$ cat src/rtl/sdram_arbiter.sv
// SDRAM command-bus arbiter: sequences init, auto-refresh, write and read
// sub-controllers onto the shared pins and owns the refresh interval timer.
module sdram_arbiter #(
  parameter int REF_PERIOD = 750,
  parameter int CNT_W      = 10
) (
  input  logic        sclk,
  input  logic        srst,
  input  logic        init_end,
  input  logic [3:0]  init_cmd,
  input  logic [11:0] init_addr,
  output logic        aref_en,
  input  logic        aref_end,
  input  logic [3:0]  aref_cmd,
  input  logic [11:0] aref_addr,
  input  logic        wr_req,
  output logic        wr_en,
  input  logic        wr_end,
  input  logic [3:0]  wr_cmd,
  input  logic [11:0] wr_addr,
  input  logic [1:0]  wr_bank,
  input  logic        rd_req,
  output logic        rd_en,
  input  logic        rd_end,
  input  logic [3:0]  rd_cmd,
  input  logic [11:0] rd_addr,
  input  logic [1:0]  rd_bank,
  output logic        aref_pend,
  output logic        ref_overrun,
  output logic [3:0]  sdram_cmd,
  output logic [11:0] sdram_addr,
  output logic [1:0]  sdram_bank,
  output logic [2:0]  state
);

  typedef enum logic [2:0] {
    S_INIT  = 3'd0,
    S_ARBIT = 3'd1,
    S_AREF  = 3'd2,
    S_WRITE = 3'd3,
    S_READ  = 3'd4
  } state_e;

  localparam logic [3:0]       CMD_NOP  = 4'b0111;
  localparam logic [CNT_W-1:0] CNT_LAST = CNT_W'(REF_PERIOD - 1);

  state_e           state_q, state_d;
  logic             last_wr_q, last_wr_d;
  logic [CNT_W-1:0] cnt_q, cnt_d;
  logic             pend_q, pend_d;
  logic             ovr_q, ovr_d;
  logic             aref_en_q, wr_en_q, rd_en_q;
  logic             ref_fire;

  // Refresh interval timer: frozen at zero until init completes
  always_comb begin
    ref_fire = (state_q != S_INIT) && (cnt_q == CNT_LAST);
    cnt_d    = cnt_q + CNT_W'(1);
    if (state_q == S_INIT || ref_fire) begin
      cnt_d = '0;
    end

    pend_d = pend_q;
    if (ref_fire) begin
      pend_d = 1'b1;
    end else if (state_q == S_AREF && aref_end) begin
      pend_d = 1'b0;
    end

    ovr_d = ovr_q | (ref_fire & pend_q);
  end

  // Grant FSM; last_wr_q records whether write won the most recent data grant
  always_comb begin
    state_d   = state_q;
    last_wr_d = last_wr_q;
    case (state_q)
      S_INIT: begin
        if (init_end) state_d = S_ARBIT;
      end
      S_ARBIT: begin
        if (pend_q) begin
          state_d = S_AREF;
        end else if (wr_req && rd_req) begin
          if (last_wr_q) begin
            state_d   = S_READ;
            last_wr_d = 1'b0;
          end else begin
            state_d   = S_WRITE;
            last_wr_d = 1'b1;
          end
        end else if (wr_req) begin
          state_d   = S_WRITE;
          last_wr_d = 1'b1;
        end else if (rd_req) begin
          state_d   = S_READ;
          last_wr_d = 1'b0;
        end
      end
      S_AREF: begin
        if (aref_end) state_d = S_ARBIT;
      end
      S_WRITE: begin
        if (wr_end) state_d = S_ARBIT;
      end
      S_READ: begin
        if (rd_end) state_d = S_ARBIT;
      end
      default: state_d = S_INIT;
    endcase
  end

  always_ff @(posedge sclk or posedge srst) begin
    if (srst) begin
      state_q   <= S_INIT;
      last_wr_q <= 1'b0;
      cnt_q     <= '0;
      pend_q    <= 1'b0;
      ovr_q     <= 1'b0;
      aref_en_q <= 1'b0;
      wr_en_q   <= 1'b0;
      rd_en_q   <= 1'b0;
    end else begin
      state_q   <= state_d;
      last_wr_q <= last_wr_d;
      cnt_q     <= cnt_d;
      pend_q    <= pend_d;
      ovr_q     <= ovr_d;
      aref_en_q <= (state_d == S_AREF);
      wr_en_q   <= (state_d == S_WRITE);
      rd_en_q   <= (state_d == S_READ);
    end
  end

  // Pin mux is purely combinational on the registered state
  always_comb begin
    sdram_cmd  = CMD_NOP;
    sdram_addr = '0;
    sdram_bank = '0;
    case (state_q)
      S_INIT: begin
        sdram_cmd  = init_cmd;
        sdram_addr = init_addr;
      end
      S_AREF: begin
        sdram_cmd  = aref_cmd;
        sdram_addr = aref_addr;
      end
      S_WRITE: begin
        sdram_cmd  = wr_cmd;
        sdram_addr = wr_addr;
        sdram_bank = wr_bank;
      end
      S_READ: begin
        sdram_cmd  = rd_cmd;
        sdram_addr = rd_addr;
        sdram_bank = rd_bank;
      end
      default: ;
    endcase
  end

  assign aref_en     = aref_en_q;
  assign wr_en       = wr_en_q;
  assign rd_en       = rd_en_q;
  assign aref_pend   = pend_q;
  assign ref_overrun = ovr_q;
  assign state       = state_q;

endmodule
$ cat config.mk
export PLATFORM = ihp-sg13g2
export DESIGN_NAME = sdram_arbiter
export DESIGN_NICKNAME = d
export VERILOG_FILES = /design/src/rtl/sdram_arbiter.sv
export SDC_FILE = /design/constraint.sdc
export NUM_CORES = 1
export LEC_CHECK = 0
export BUFFER_PORTS_ARGS = -buffer_cell sg13g2_buf_4
export CORE_MARGIN = 24
export CORE_UTILIZATION = 40
export DETAILED_ROUTE_END_ITERATION = 8
export GPL_ROUTABILITY_DRIVEN = 1
export PLACE_DENSITY_LB_ADDON = 0.25
export SYNTH_ARGS = -nofsm -noshare
export SYNTH_HDL_FRONTEND = slang
export SYNTH_SLANG_ARGS = --single-unit
$ cat constraint.sdc
create_clock -name sclk -period 2 [get_ports sclk]
set_input_delay 0.2 -clock sclk [delete_from_list [all_inputs] [get_ports sclk]]
set_output_delay 0.2 -clock sclk [all_outputs]
set_load 0.01 [all_outputs]
# ---- Word level (Yosys, flattened, before mapping)
# Cells that the tools add are included.
dict set report op_classes {
  n_addsub 1
  eq_ne 8
  mux 20
  bitwise_logic 3
  reduce_logical 9
}
# cell n
set ops {}
lappend ops {{one-hot mux 12 bit (4 select lines)} 1}
lappend ops {{2-to-1 mux 3 bit} 9}
lappend ops {{one-hot mux 4 bit (4 select lines)} 1}
lappend ops {{one-hot mux 3 bit (5 select lines)} 1}
lappend ops {{equality test 3 x 2 -> 1 bit, second input constant} 4}
lappend ops {{adder 10 x 1 -> 10 bit, second input constant} 1}
lappend ops {{equality test 10 bit, second input constant} 1}
lappend ops {{2-to-1 mux 10 bit} 1}
lappend ops {{equality test 3 bit, second input constant} 2}
lappend ops {{2-to-1 mux 1 bit} 6}
lappend ops {{nonzero test 3 bit} 2}
lappend ops {{one-hot mux 2 bit (2 select lines)} 1}
lappend ops {{equality test 3 x 1 -> 1 bit, second input constant} 1}
lappend ops {{logical AND 1 bit} 3}
lappend ops {{logical NOT 3 bit} 1}
lappend ops {{AND reduction 3 bit} 1}
lappend ops {{nonzero test 2 bit} 1}
lappend ops {{AND 1 bit} 1}
lappend ops {{logical OR 1 bit} 1}
lappend ops {{inverter 1 bit} 1}
lappend ops {{OR 1 bit} 1}
dict set report totals {
  ff_bits 19
  input_bits 76
  output_inout_bits 26
  word_cells 49
}

# ---- Logic depth before layout (Yosys ltp)
# Gate-level depths: netlist (run 1).
dict set report logic_depth {
  word_depth 6
  ltp_mapped 6
  mapped_depth_nobuf 4
}

# ---- Least setup slack after synthesis (run 1)
# No wires, ideal clock.
dict set report synth_timing {
  kind {reg-to-output}
  from {reg rd_en (netlist name)}
  to {out sdram_addr[10]}
  t_arrival_ps 752
  t_required_ps 1800
  slack_ps 1048
  stages_incl_launch_ff 6
  path_buffers 2
  path_cell_list {dfrbpq_1 -> buf_4 -> buf_2 -> mux2_1 -> a22oi_1 -> inv_1}
}
# item line
set synth_rtl {}
lappend synth_rtl {{end: declaration} 31} ;# output logic [11:0] sdram_addr,

# ---- Worst setup path after layout (run 1)
dict set report layout_timing {
  from {reg state_q[1], in the netlist state[1]}
  to {out sdram_bank[0]}
}
dict set report layout_between {
  elab_chain_cells 2
  elab_cells_between_ends 3
  cone_classes {2 x eq/ne; 1 x mux}
}
# item line
set layout_rtl {}
lappend layout_rtl {{start: declaration} 47} ;# state_e state_q, state_d;
lappend layout_rtl {{start signal: assignment} 124} ;# state_q <= state_d;
lappend layout_rtl {{equality test 3 bit / equality test 3 x 2 -> 1 bit (equally long branches)} 140} ;# case (state_q)
lappend layout_rtl {{one-hot mux 2 bit (2 select lines) (*)} 140}
lappend layout_rtl {{end: declaration} 32} ;# output logic [1:0] sdram_bank,
# Every way passes the cells marked *; elsewhere a longest branch is shown, timed or not.

==> results.txt, run 1 <==
CP Launch Type = flip-flop
worst hold path type = input port to flip-flop
most used cell, CP = buf_1
Clk Latency, worst-skew pair = 0.18 ns
Starting DRT DRC Count = 63
Final Cell Area = 4150 um^2
Vias/cell = 5.23
Fin. Hold Viols = 0
Design Power = 2.00 mW
largest family of logic cells by synthesized area = multiplexers
Ys Warns = 1
Avg WL per Cell = 29.6 um
pins over their fanout limit = 0
area share of and/or/nand/nor cells after synthesis = 17.7%
Chip Width = 130 um
Metal4 WL = 60 um
total negative slack = 0 ns
routed length on Metal2 = 4.98 mm
status = completed
Worst Path Required = 1.80 ns
Synth area leaders = dfrbpq_1, mux2_1, a22oi_1
Post-Place Worst Slack = 0.763 ns
GPL Wtd Cong = 0.614
Rows = 20
post-synthesis compound-gate area fraction = 15.6%
top_reg_cell synth = dfrbpq_1
CTS max path bufs = 2
switching share of power = 34.2%
initial antenna violation count = 0
Leakage = 160 nW
# diodes = 0
die height = 130 um
Synth-to-Final Area Change = 55.8%
WP data arrival = 1.26 ns
PortBufs = 101
max-slew violation count = 0
post-synth top area cell = dfrbpq_1
Well Taps = 0
Post-Layout Cell Count = 283
Vias = 1,481
Metal3 WL post-DR = 3.34 mm
I/O pin cnt = 102
TritonCTS Buffers = 5
Worst Setup Path Type = flip-flop to output pin
post-synthesis area per instance = 15.5 um^2
Initial Util = 43.4%
post-synthesis xor/xnor area fraction = 4.91%
CP max stage delay = 0.22 ns
switching power = 683 uW
vias in the first global route = 1,643
total gr overflow = 0
Seq pwr share = 33.1%
Core Area = 6130 um^2
die area = 16,800 um^2
slowest stage cell, crit path = dfrbpq_1
final net count = 359
CTS clk-pin slew, worst paths = 0.04 ns
Pint = 1.31 mW
final setup vio count = 0
wirelength, routed = 8.38 mm
# DRC = 0
placed cell count = 276
peak supply drop = 0.00545 V
final setup slack of the worst path = 0.538 ns
Post-Synthesis Cells = 172
largest net degree at the start of global routing = 9
Post-CTS Resized = 0
htree depth = 2
Clock Skew = 0.00222 ns
first drt pass iteration count = 4
Synth Cell Area = 2660 um^2
TritonCTS Sinks = 18
mux contribution to synthesized area = 17.7%
slew at the pin closest to its max-slew limit = 0.258 ns
number of synthesized register bits = 18
pwr dens = 481 nW/um^2
power share of the combinational group = 58.3%
fmax = 684 MHz
final period utilization = 73.1%
Max Cap Violations = 0
CTS root buf = buf_4
GRT Overall Usage = 7.08%
Hold-fix buffers, CTS = 0
first-pass GRT wire length = 12.5 mm
hpwl dp = 7.42 mm
fraction of layout cells with a size suffix above 1 = 43.1%
RSZ-0062 raised after global routing = false
Final ANT Viol Nets = 0
Crit. End Element = output pin
clock power share = 8.5%
sequential share of the synthesized area = 33.1%
CP max FO = 6
worst-path cell chain = buf_1 > nor2_2 > buf_1 > and2_1 > a22oi_1 > inv_1 > buf_4
final core utilization = 67.6%
hold slack = 0.213 ns
Yosys top cell area share = 33.1%
# Post-CTS Setup Buffers = 0
syn_nets = 248
Final min period = 1.46 ns
Synth cell types = 30
Cell Area, Placed = 4060 um^2
TritonCTS clock tree = done
slew margin rel. = 89.7%
registers in the layout, indices dropped and copies added, names as in the netlist:
signal,flops
wr_en,1
aref_pend,1
cnt_q,10
aref_en,1
rd_en,1
state,2
last_wr_q,1
ref_overrun,1
logic make-up after synthesis:
logic type	Yosys count
compound gates	39
xor+xnor	9
buf+inv	33
flops	18
mux	26
simple gates	47
worst paths after layout:
kind | startpoint | end | slack (ns) | cells after the start
worst max-delay path | state[1] | sdram_bank[0] | 0.54 | 7
worst min-delay path | wr_req | last_wr_q | 0.21 | 3
worst max register to register | rd_en | cnt_q[8] | 0.77 | 6
worst min register to register | last_wr_q | last_wr_q | 0.30 | 1
max in group asynchronous | srst | cnt_q[1] | 1.37 | 3
min in group asynchronous | srst | state[0] | 0.35 | 2
area by class of cell:
type	instances	area [um^2]
fill	316	1980
timing repair buffer	116	1570
multi-input combinational	121	1490
sequential	18	882
inverter	21	118
clock buffer	5	72.6
clock inverter	2	10.9
routing by layer:
layer | share of wire (%) | vias to the layer above | track usage (%)
Metal1 | - | 832 | -
Metal2 | 59 | 639 | 19.4
Metal3 | 40 | 10 | 10.1
Metal4 | 0.72 | 0 | 0
Metal5 | 0 | - | 0
synth_stat cells, types with 3 or more instances:
library cell,number
nand3_1,4
and2_1,4
inv_1,19
nor3_1,3
nand4_1,4
nand2b_1,8
nand2_1,3
buf_8,3
a21oi_1,3
a21o_1,5
buf_2,4
buf_4,4
mux2_1,26
dfrbpq_1,18
o21ai_1,11
a22oi_1,18
nor2_2,11
nor2_1,3
xor2_1,7
layout by cell type, fill, tap and decap left out, types with 7 or more instances in the layout:
master,netlist,routed
a22oi_1,18,18
buf_1,1,15
buf_4,4,106
dfrbpq_1,18,18
inv_1,19,21
mux2_1,26,26
nand2b_1,8,8
nor2_2,11,11
o21ai_1,11,11
xor2_1,7,7
worst max-delay path: cells and delay by family (launching register included):
kind | cells | cell delay [ns]
buf+inv | 4 | 0.49
simple gates | 2 | 0.29
flops | 1 | 0.22
compound gates | 1 | 0.09
power by group through the flow:
stage / clock network (mW) / logic, mW / registers [mW]
after floorplan: 0 / 0.717 / 0.651
after global placement: 0 / 1.16 / 0.661
after detailed placement: 0 / 1.17 / 0.665
after CTS: 0.173 / 1.17 / 0.660
final: 0.171 / 1.16 / 0.661
after global routing: 0.185 / 1.27 / 0.670
No activity file was read; power rests on OpenSTA's default activity.
==> run 2, diff against run 1 <==
==> constraint.sdc (replaced) <==
create_clock -name sclk -period 1.5 [get_ports sclk]
set_input_delay 0.15 -clock sclk [delete_from_list [all_inputs] [get_ports sclk]]
set_output_delay 0.15 -clock sclk [all_outputs]
set_load 0.01 [all_outputs]
==> run 2 against run 1 <==
Clock power increased by 40%; via count increased by 3.4%; first-iteration DRC count shrank 22%; flip-flop and latch count stayed put; worst hold slack got worse by 0.050 ns; critical endpoint is now sdram_cmd[0]; sequential power grew 34%; design area up 0.35%; core utilization is 0.24 points higher; global-route usage shrank 0.087 points.
==> results.txt, run 2 (same netlist as run 1, synthesis figures left out) <==
Metal4 WL = 31 um (-48%)
Starting DRT DRC Count = 49 (-22%)
final period utilization = 92.7%
pwr dens = 642 nW/um^2 (+33%)
first-pass GRT wire length = 12.4 mm (-0.52%)
WP data arrival = 1.24 ns (-0.02 ns)
initial antenna violation count = 0 (unchanged)
RSZ-0062 raised after global routing = false
Clock Skew = 0.00215 ns (-0.0000612 ns)
slew margin rel. = 87.7% (-2.0 points)
max-slew violation count = 0 (unchanged)
Synth-to-Final Area Change = 56.4%
total gr overflow = 0 (unchanged)
switching power = 913 uW (+34%)
commonest cells after routing, fill and taps aside = buf_4, mux2_1, inv_1
final net count = 361 (+0.56%)
most used cell, CP = buf_1
Post-CTS Resized = 0 (unchanged)
# DRC = 0 (unchanged)
Vias/cell = 5.38 (+2.7%)
Post-Layout Cell Count = 285 (+0.71%)
# Post-CTS Setup Buffers = 0 (unchanged)
fmax = 719 MHz
Crit. End Element = output pin
commonest non-fill, non-tap cell in the layout = buf_4
slew at the pin closest to its max-slew limit = 0.308 ns (+0.0505 ns)
Final ANT Viol Nets = 0 (unchanged)
Chip Width = 130 um (unchanged)
CTS root buf = buf_4
CP max FO = 8 (+2)
first drt pass iteration count = 4 (unchanged)
slowest stage cell, crit path = dfrbpq_1
Fin. Hold Viols = 0 (unchanged)
status = completed
wirelength, routed = 8.37 mm (-0.13%)
switching share of power = 34.2% (about the same)
die height = 130 um (unchanged)
CTS clk-pin slew, worst paths = 0.04 ns (about the same)
PortBufs = 101 (unchanged)
htree depth = 2 (unchanged)
Worst Setup Path Type = flip-flop to output pin
Core Area = 6130 um^2 (unchanged)
GRT Overall Usage = 7.00% (-0.087 points)
die area = 16,800 um^2 (unchanged)
TritonCTS clock tree = done
# diodes = 0 (unchanged)
Leakage = 161 nW (+1.1%)
Well Taps = 0 (unchanged)
pins over their fanout limit = 0 (unchanged)
CP max stage delay = 0.25 ns (+0.03 ns)
flop2flop setup slack = 0.41 ns (-0.36 ns)
GPL Wtd Cong = 0.614 (about the same)
Clk Latency, worst-skew pair = 0.18 ns (about the same)
vias in the first global route = 1,695 (+3.2%)
Rows = 20 (unchanged)
fraction of layout cells with a size suffix above 1 = 42.8% (-0.30 points)
worst hold path type = input port to flip-flop
peak supply drop = 0.00646 V (+18%)
max reg flops = 10 (unchanged)
placed cell count = 278 (+0.72%)
CTS max path bufs = 2 (unchanged)
Vias = 1,532 (+3.4%)
Worst Path Required = 1.35 ns (-0.45 ns)
largest net degree at the start of global routing = 9 (unchanged)
Max Cap Violations = 0 (unchanged)
final setup vio count = 0 (unchanged)
Seq pwr share = 33.2% (about the same)
worst-path cell chain = buf_1 > buf_1 > nand2b_1 > o21ai_1 > a22oi_1 > a21o_1 > buf_4
FILL cells = 302 (-4.4%)
hpwl dp = 7.36 mm (-0.71%)
clock power share = 9.0% (+0.5 points)
Metal3 WL post-DR = 3.39 mm (+1.4%)
TritonCTS Buffers = 5 (unchanged)
Final min period = 1.39 ns
Hold-fix buffers, CTS = 0 (unchanged)
CP Launch Type = flip-flop
routed length on Metal2 = 4.95 mm (-0.64%)
Pint = 1.76 mW (+34%)
power share of the combinational group = 57.8% (-0.5 points)
Initial Util = 43.4% (unchanged)
I/O pin cnt = 102 (unchanged)
Avg WL per Cell = 29.4 um (-0.83%)
total negative slack = 0 ns (unchanged)
TritonCTS Sinks = 18 (unchanged)
Reg with most FFs = cnt_q
## run 2: power by group through the flow
stage / registers, mW / logic (mW) / clock network (mW)
floorplan: 0.868 / 0.956 / 0
global placement: 0.892 / 1.54 / 0
detailed placement: 0.892 / 1.55 / 0
CTS: 0.886 / 1.56 / 0.242
global route: 0.899 / 1.68 / 0.262
finish: 0.887 / 1.54 / 0.240
## run 2: routing by layer
metal | share of wire, % | GRT usage [%]
Metal5 | 0.060 | 0
Metal4 | 0.37 | 0
Metal3 | 40 | 10.2
Metal2 | 59 | 18.8
## run 2: area by class of cell
| class | count | area [um^2] | area share (%) |
|---|---|---|---|
| clock buffers | 5 | 72.6 | 1.74 |
| clock inverters | 2 | 10.9 | 0.262 |
| flip-flops and latches | 18 | 882 | 21.2 |
| inverters | 21 | 118 | 2.83 |
| multi-input cells | 121 | 1490 | 35.8 |
| repair buffers | 118 | 1590 | 38.2 |
## run 2: per-stage QoR
stage          power, mW  hold slack, ns  worst slack (ns)  util (%)  instance area (um^2)
6_report            2.67           0.163             0.109      67.9                  4160
5_1_grt             2.84           0.161            0.0172      67.9                  4160
4_1_cts             2.68           0.161             0.107      67.9                  4160
3_5_place_dp        2.44           0.291             0.322      66.5                  4080
3_3_place_gp        2.43           0.288             0.362      66.5                  4080
2_1_floorplan       1.82           0.268             0.598         -                  2660
## run 2: final timing paths
path | from | endpoint | cells after the start
max | state[0] | sdram_cmd[0] | 7
min | rd_end | rd_en | 3
max reg2reg | state[0] | cnt_q[4] | 6
min reg2reg | last_wr_q | last_wr_q | 1
max in group asynchronous | srst | cnt_q[7] | 3
min in group asynchronous | srst | cnt_q[9] | 2
## run 2: worst max-delay path, delay by kind of cell (launching register included)
family | cells | cell delay [ns]
buffers and inverters | 3 | 0.45
DFF | 1 | 0.25
and+or+nand+nor | 1 | 0.09
AOI/OAI and AO/OA | 3 | 0.26
==> run 3, diff against run 2 <==
--- a/config.mk
+++ b/config.mk
@@ -6,6 +6,7 @@
 export NUM_CORES = 1
 export LEC_CHECK = 0
 export BUFFER_PORTS_ARGS = -buffer_cell sg13g2_buf_4
+export CORE_ASPECT_RATIO = 0.8
 export CORE_MARGIN = 24
 export CORE_UTILIZATION = 40
 export DETAILED_ROUTE_END_ITERATION = 8
==> constraint.sdc (replaced) <==
create_clock -name sclk -period 1.2 [get_ports sclk]
set_input_delay 0.12 -clock sclk [delete_from_list [all_inputs] [get_ports sclk]]
set_output_delay 0.12 -clock sclk [all_outputs]
set_load 0.01 [all_outputs]
==> run 3 against run 2 <==
Core utilization grew 2.2 points; routed wire length is 2.1% lower; power grew 34%; final cell count up 2.8%; highest routed layer is now Metal4.
==> results.txt, run 3 (same netlist as run 1, synthesis figures left out) <==
status = completed
Final ANT Viol Nets = 0 (unchanged)
GPL Wtd Cong = 0.573 (-6.7%)
R2R depth = 5 (-1)
largest net degree at the start of global routing = 9 (unchanged)
max reg flops = 10 (unchanged)
die area = 16,800 um^2 (+0.29%)
slew margin rel. = 86.7% (-1.0 points)
die height = 121 um (-6.6%)
CP startpoint = state[0]
CP Capture Point = sdram_addr[9]
final net count = 369 (+2.2%)
CTS clk-pin slew, worst paths = 0.04 ns (about the same)
Core Area = 6210 um^2 (+1.2%)
GRT Overall Usage = 6.62% (-0.38 points)
TritonCTS Sinks = 18 (unchanged)
Vias = 1,550 (+1.2%)
CP Launch Type = flip-flop
# DRC = 0 (unchanged)
commonest non-fill, non-tap cell in the layout = buf_4
worst hold path type = input port to flip-flop
Vias/cell = 5.29 (-1.6%)
vias in the first global route = 1,643 (-3.1%)
Hold-fix buffers, CTS = 0 (unchanged)
CTS root buf = buf_4
CP max FO = 8 (unchanged)
Design Power = 3.59 mW (+34%)
RR Startpoint = cnt_q[6]
fraction of layout cells with a size suffix above 1 = 47.4% (+4.6 points)
Starting DRT DRC Count = 61 (+24%)
# diodes = 0 (unchanged)
Worst path top cell family by delay = buffers and inverters
Well Taps = 0 (unchanged)
PortBufs = 101 (unchanged)
total gr overflow = 0 (unchanged)
final setup slack of the worst path = 0.0890 ns (-0.0202 ns)
Cell Area, Placed = 4180 um^2 (+2.4%)
flop2flop setup slack = 0.09 ns (-0.32 ns)
peak supply drop = 0.00781 V (+21%)
Synth-to-Final Area Change = 63.4%
CTS max path bufs = 2 (unchanged)
Reg with most FFs = cnt_q
fmax = 900 MHz
htree depth = 2 (unchanged)
Post-Place Worst Slack = 0.101 ns (-0.221 ns)
final core utilization = 70.1% (+2.2 points)
WP data arrival = 0.99 ns (-0.25 ns)
worst-path cell chain = buf_8 > buf_2 > mux2_1 > a22oi_1 > inv_1 > buf_4
pwr dens = 825 nW/um^2 (+29%)
pins over their fanout limit = 0 (unchanged)
Leakage = 158 nW (-2.4%)
Initial Util = 42.9% (-0.51 points)
crit path buf inv count = 4 (+1)
I/O pin cnt = 102 (unchanged)
slowest stage cell, crit path = dfrbpq_2
hpwl dp = 7.25 mm (-1.5%)
Rows = 18 (-10%)
Post-Layout Cell Count = 293 (+2.8%)
FILL cells = 298 (-1.3%)
slew at the pin closest to its max-slew limit = 0.334 ns (+0.0259 ns)
total negative slack = 0 ns (unchanged)
TritonCTS clock tree = done
CP max stage delay = 0.23 ns (-0.02 ns)
Crit. End Element = output pin
wirelength, routed = 8.19 mm (-2.1%)
Final min period = 1.11 ns
initial antenna violation count = 0 (unchanged)
max-slew violation count = 0 (unchanged)
Final Cell Area = 4350 um^2 (+4.5%)
Worst Path Required = 1.08 ns (-0.27 ns)
hold slack = 0.144 ns (-0.0192 ns)
TritonCTS Buffers = 5 (unchanged)
Clk Latency, worst-skew pair = 0.18 ns (about the same)
Chip Width = 139 um (+7.4%)
Avg WL per Cell = 28.0 um (-4.8%)
WP depth = 6 (-1)
Clock Skew = 0.00297 ns (+0.000819 ns)
Worst Setup Path Type = flip-flop to output pin
commonest cells after routing, fill and taps aside = buf_4, mux2_1, inv_1
worst flop-to-flop path endpoint = cnt_q[7]
placed cell count = 280 (+0.72%)
final setup vio count = 0 (unchanged)
first drt pass iteration count = 4 (unchanged)
Fin. Hold Viols = 0 (unchanged)
final period utilization = 92.6%
first-pass GRT wire length = 12.0 mm (-3.6%)
Max Cap Violations = 0 (unchanged)
run 3: changes by cell type in the layout (fill, tap and decap cells not counted):
| cell | change |
|---|---|
| buf_1 | -5 |
| buf_2 | +6 |
| buf_4 | +1 |
| buf_8 | +6 |
| dfrbpq_1 | -3 |
| dfrbpq_2 | +3 |
| nor3_1 | -1 |
| nor3_2 | +1 |
run 3: layer usage:
metal,part of all wire (%),vias to the layer above,routed length [um],track usage [%]
Metal5,0,-,0,0
Metal4,1.8,0,151,0
Metal3,39,23,3160,9.14
Metal2,60,672,4890,18.7
Metal1,-,855,-,-
run 3: timing repair:
item / in CTS / in global routing
resized for setup: 6 / 6
endpoints found under the hold margin: 0 / 0
pin swaps: 1 / 2
setup endpoints to repair: 12 / 14
setup buffers: 0 / 6
run 3: how the worst min path moves through the flow:
stage	startpoint	end	slack [ns]	depth (start not counted)
floorplan	wr_req	last_wr_q	0.24	2
global route	rd_end	rd_en	0.14	3
global placement	ref_overrun	ref_overrun	0.28	1
CTS	wr_req	last_wr_q	0.13	3
finish	wr_req	last_wr_q	0.14	3
detailed placement	ref_overrun	ref_overrun	0.28	1
run 3: cell type report:
cell class,instances,area (um^2),area share (%)
timing repair buffer,126,1760,40.6
multi-input combinational,121,1500,34.4
sequential,18,887,20.4
clock buffer,5,72.6,1.67
inverter,21,118,2.71
clock inverter,2,10.9,0.250
run 3: tightest hold or removal path: stages:
cell,delay [ns]
buf_4,0.07
a21oi_1,0.07
a21oi_1,0.04
run 3: report_power, final:
part	internal (mW)	switching (mW)
Clock	0.158	0.128
Combinational	1.25	0.948
Sequential	1.01	0.0936
Total	2.42	1.17
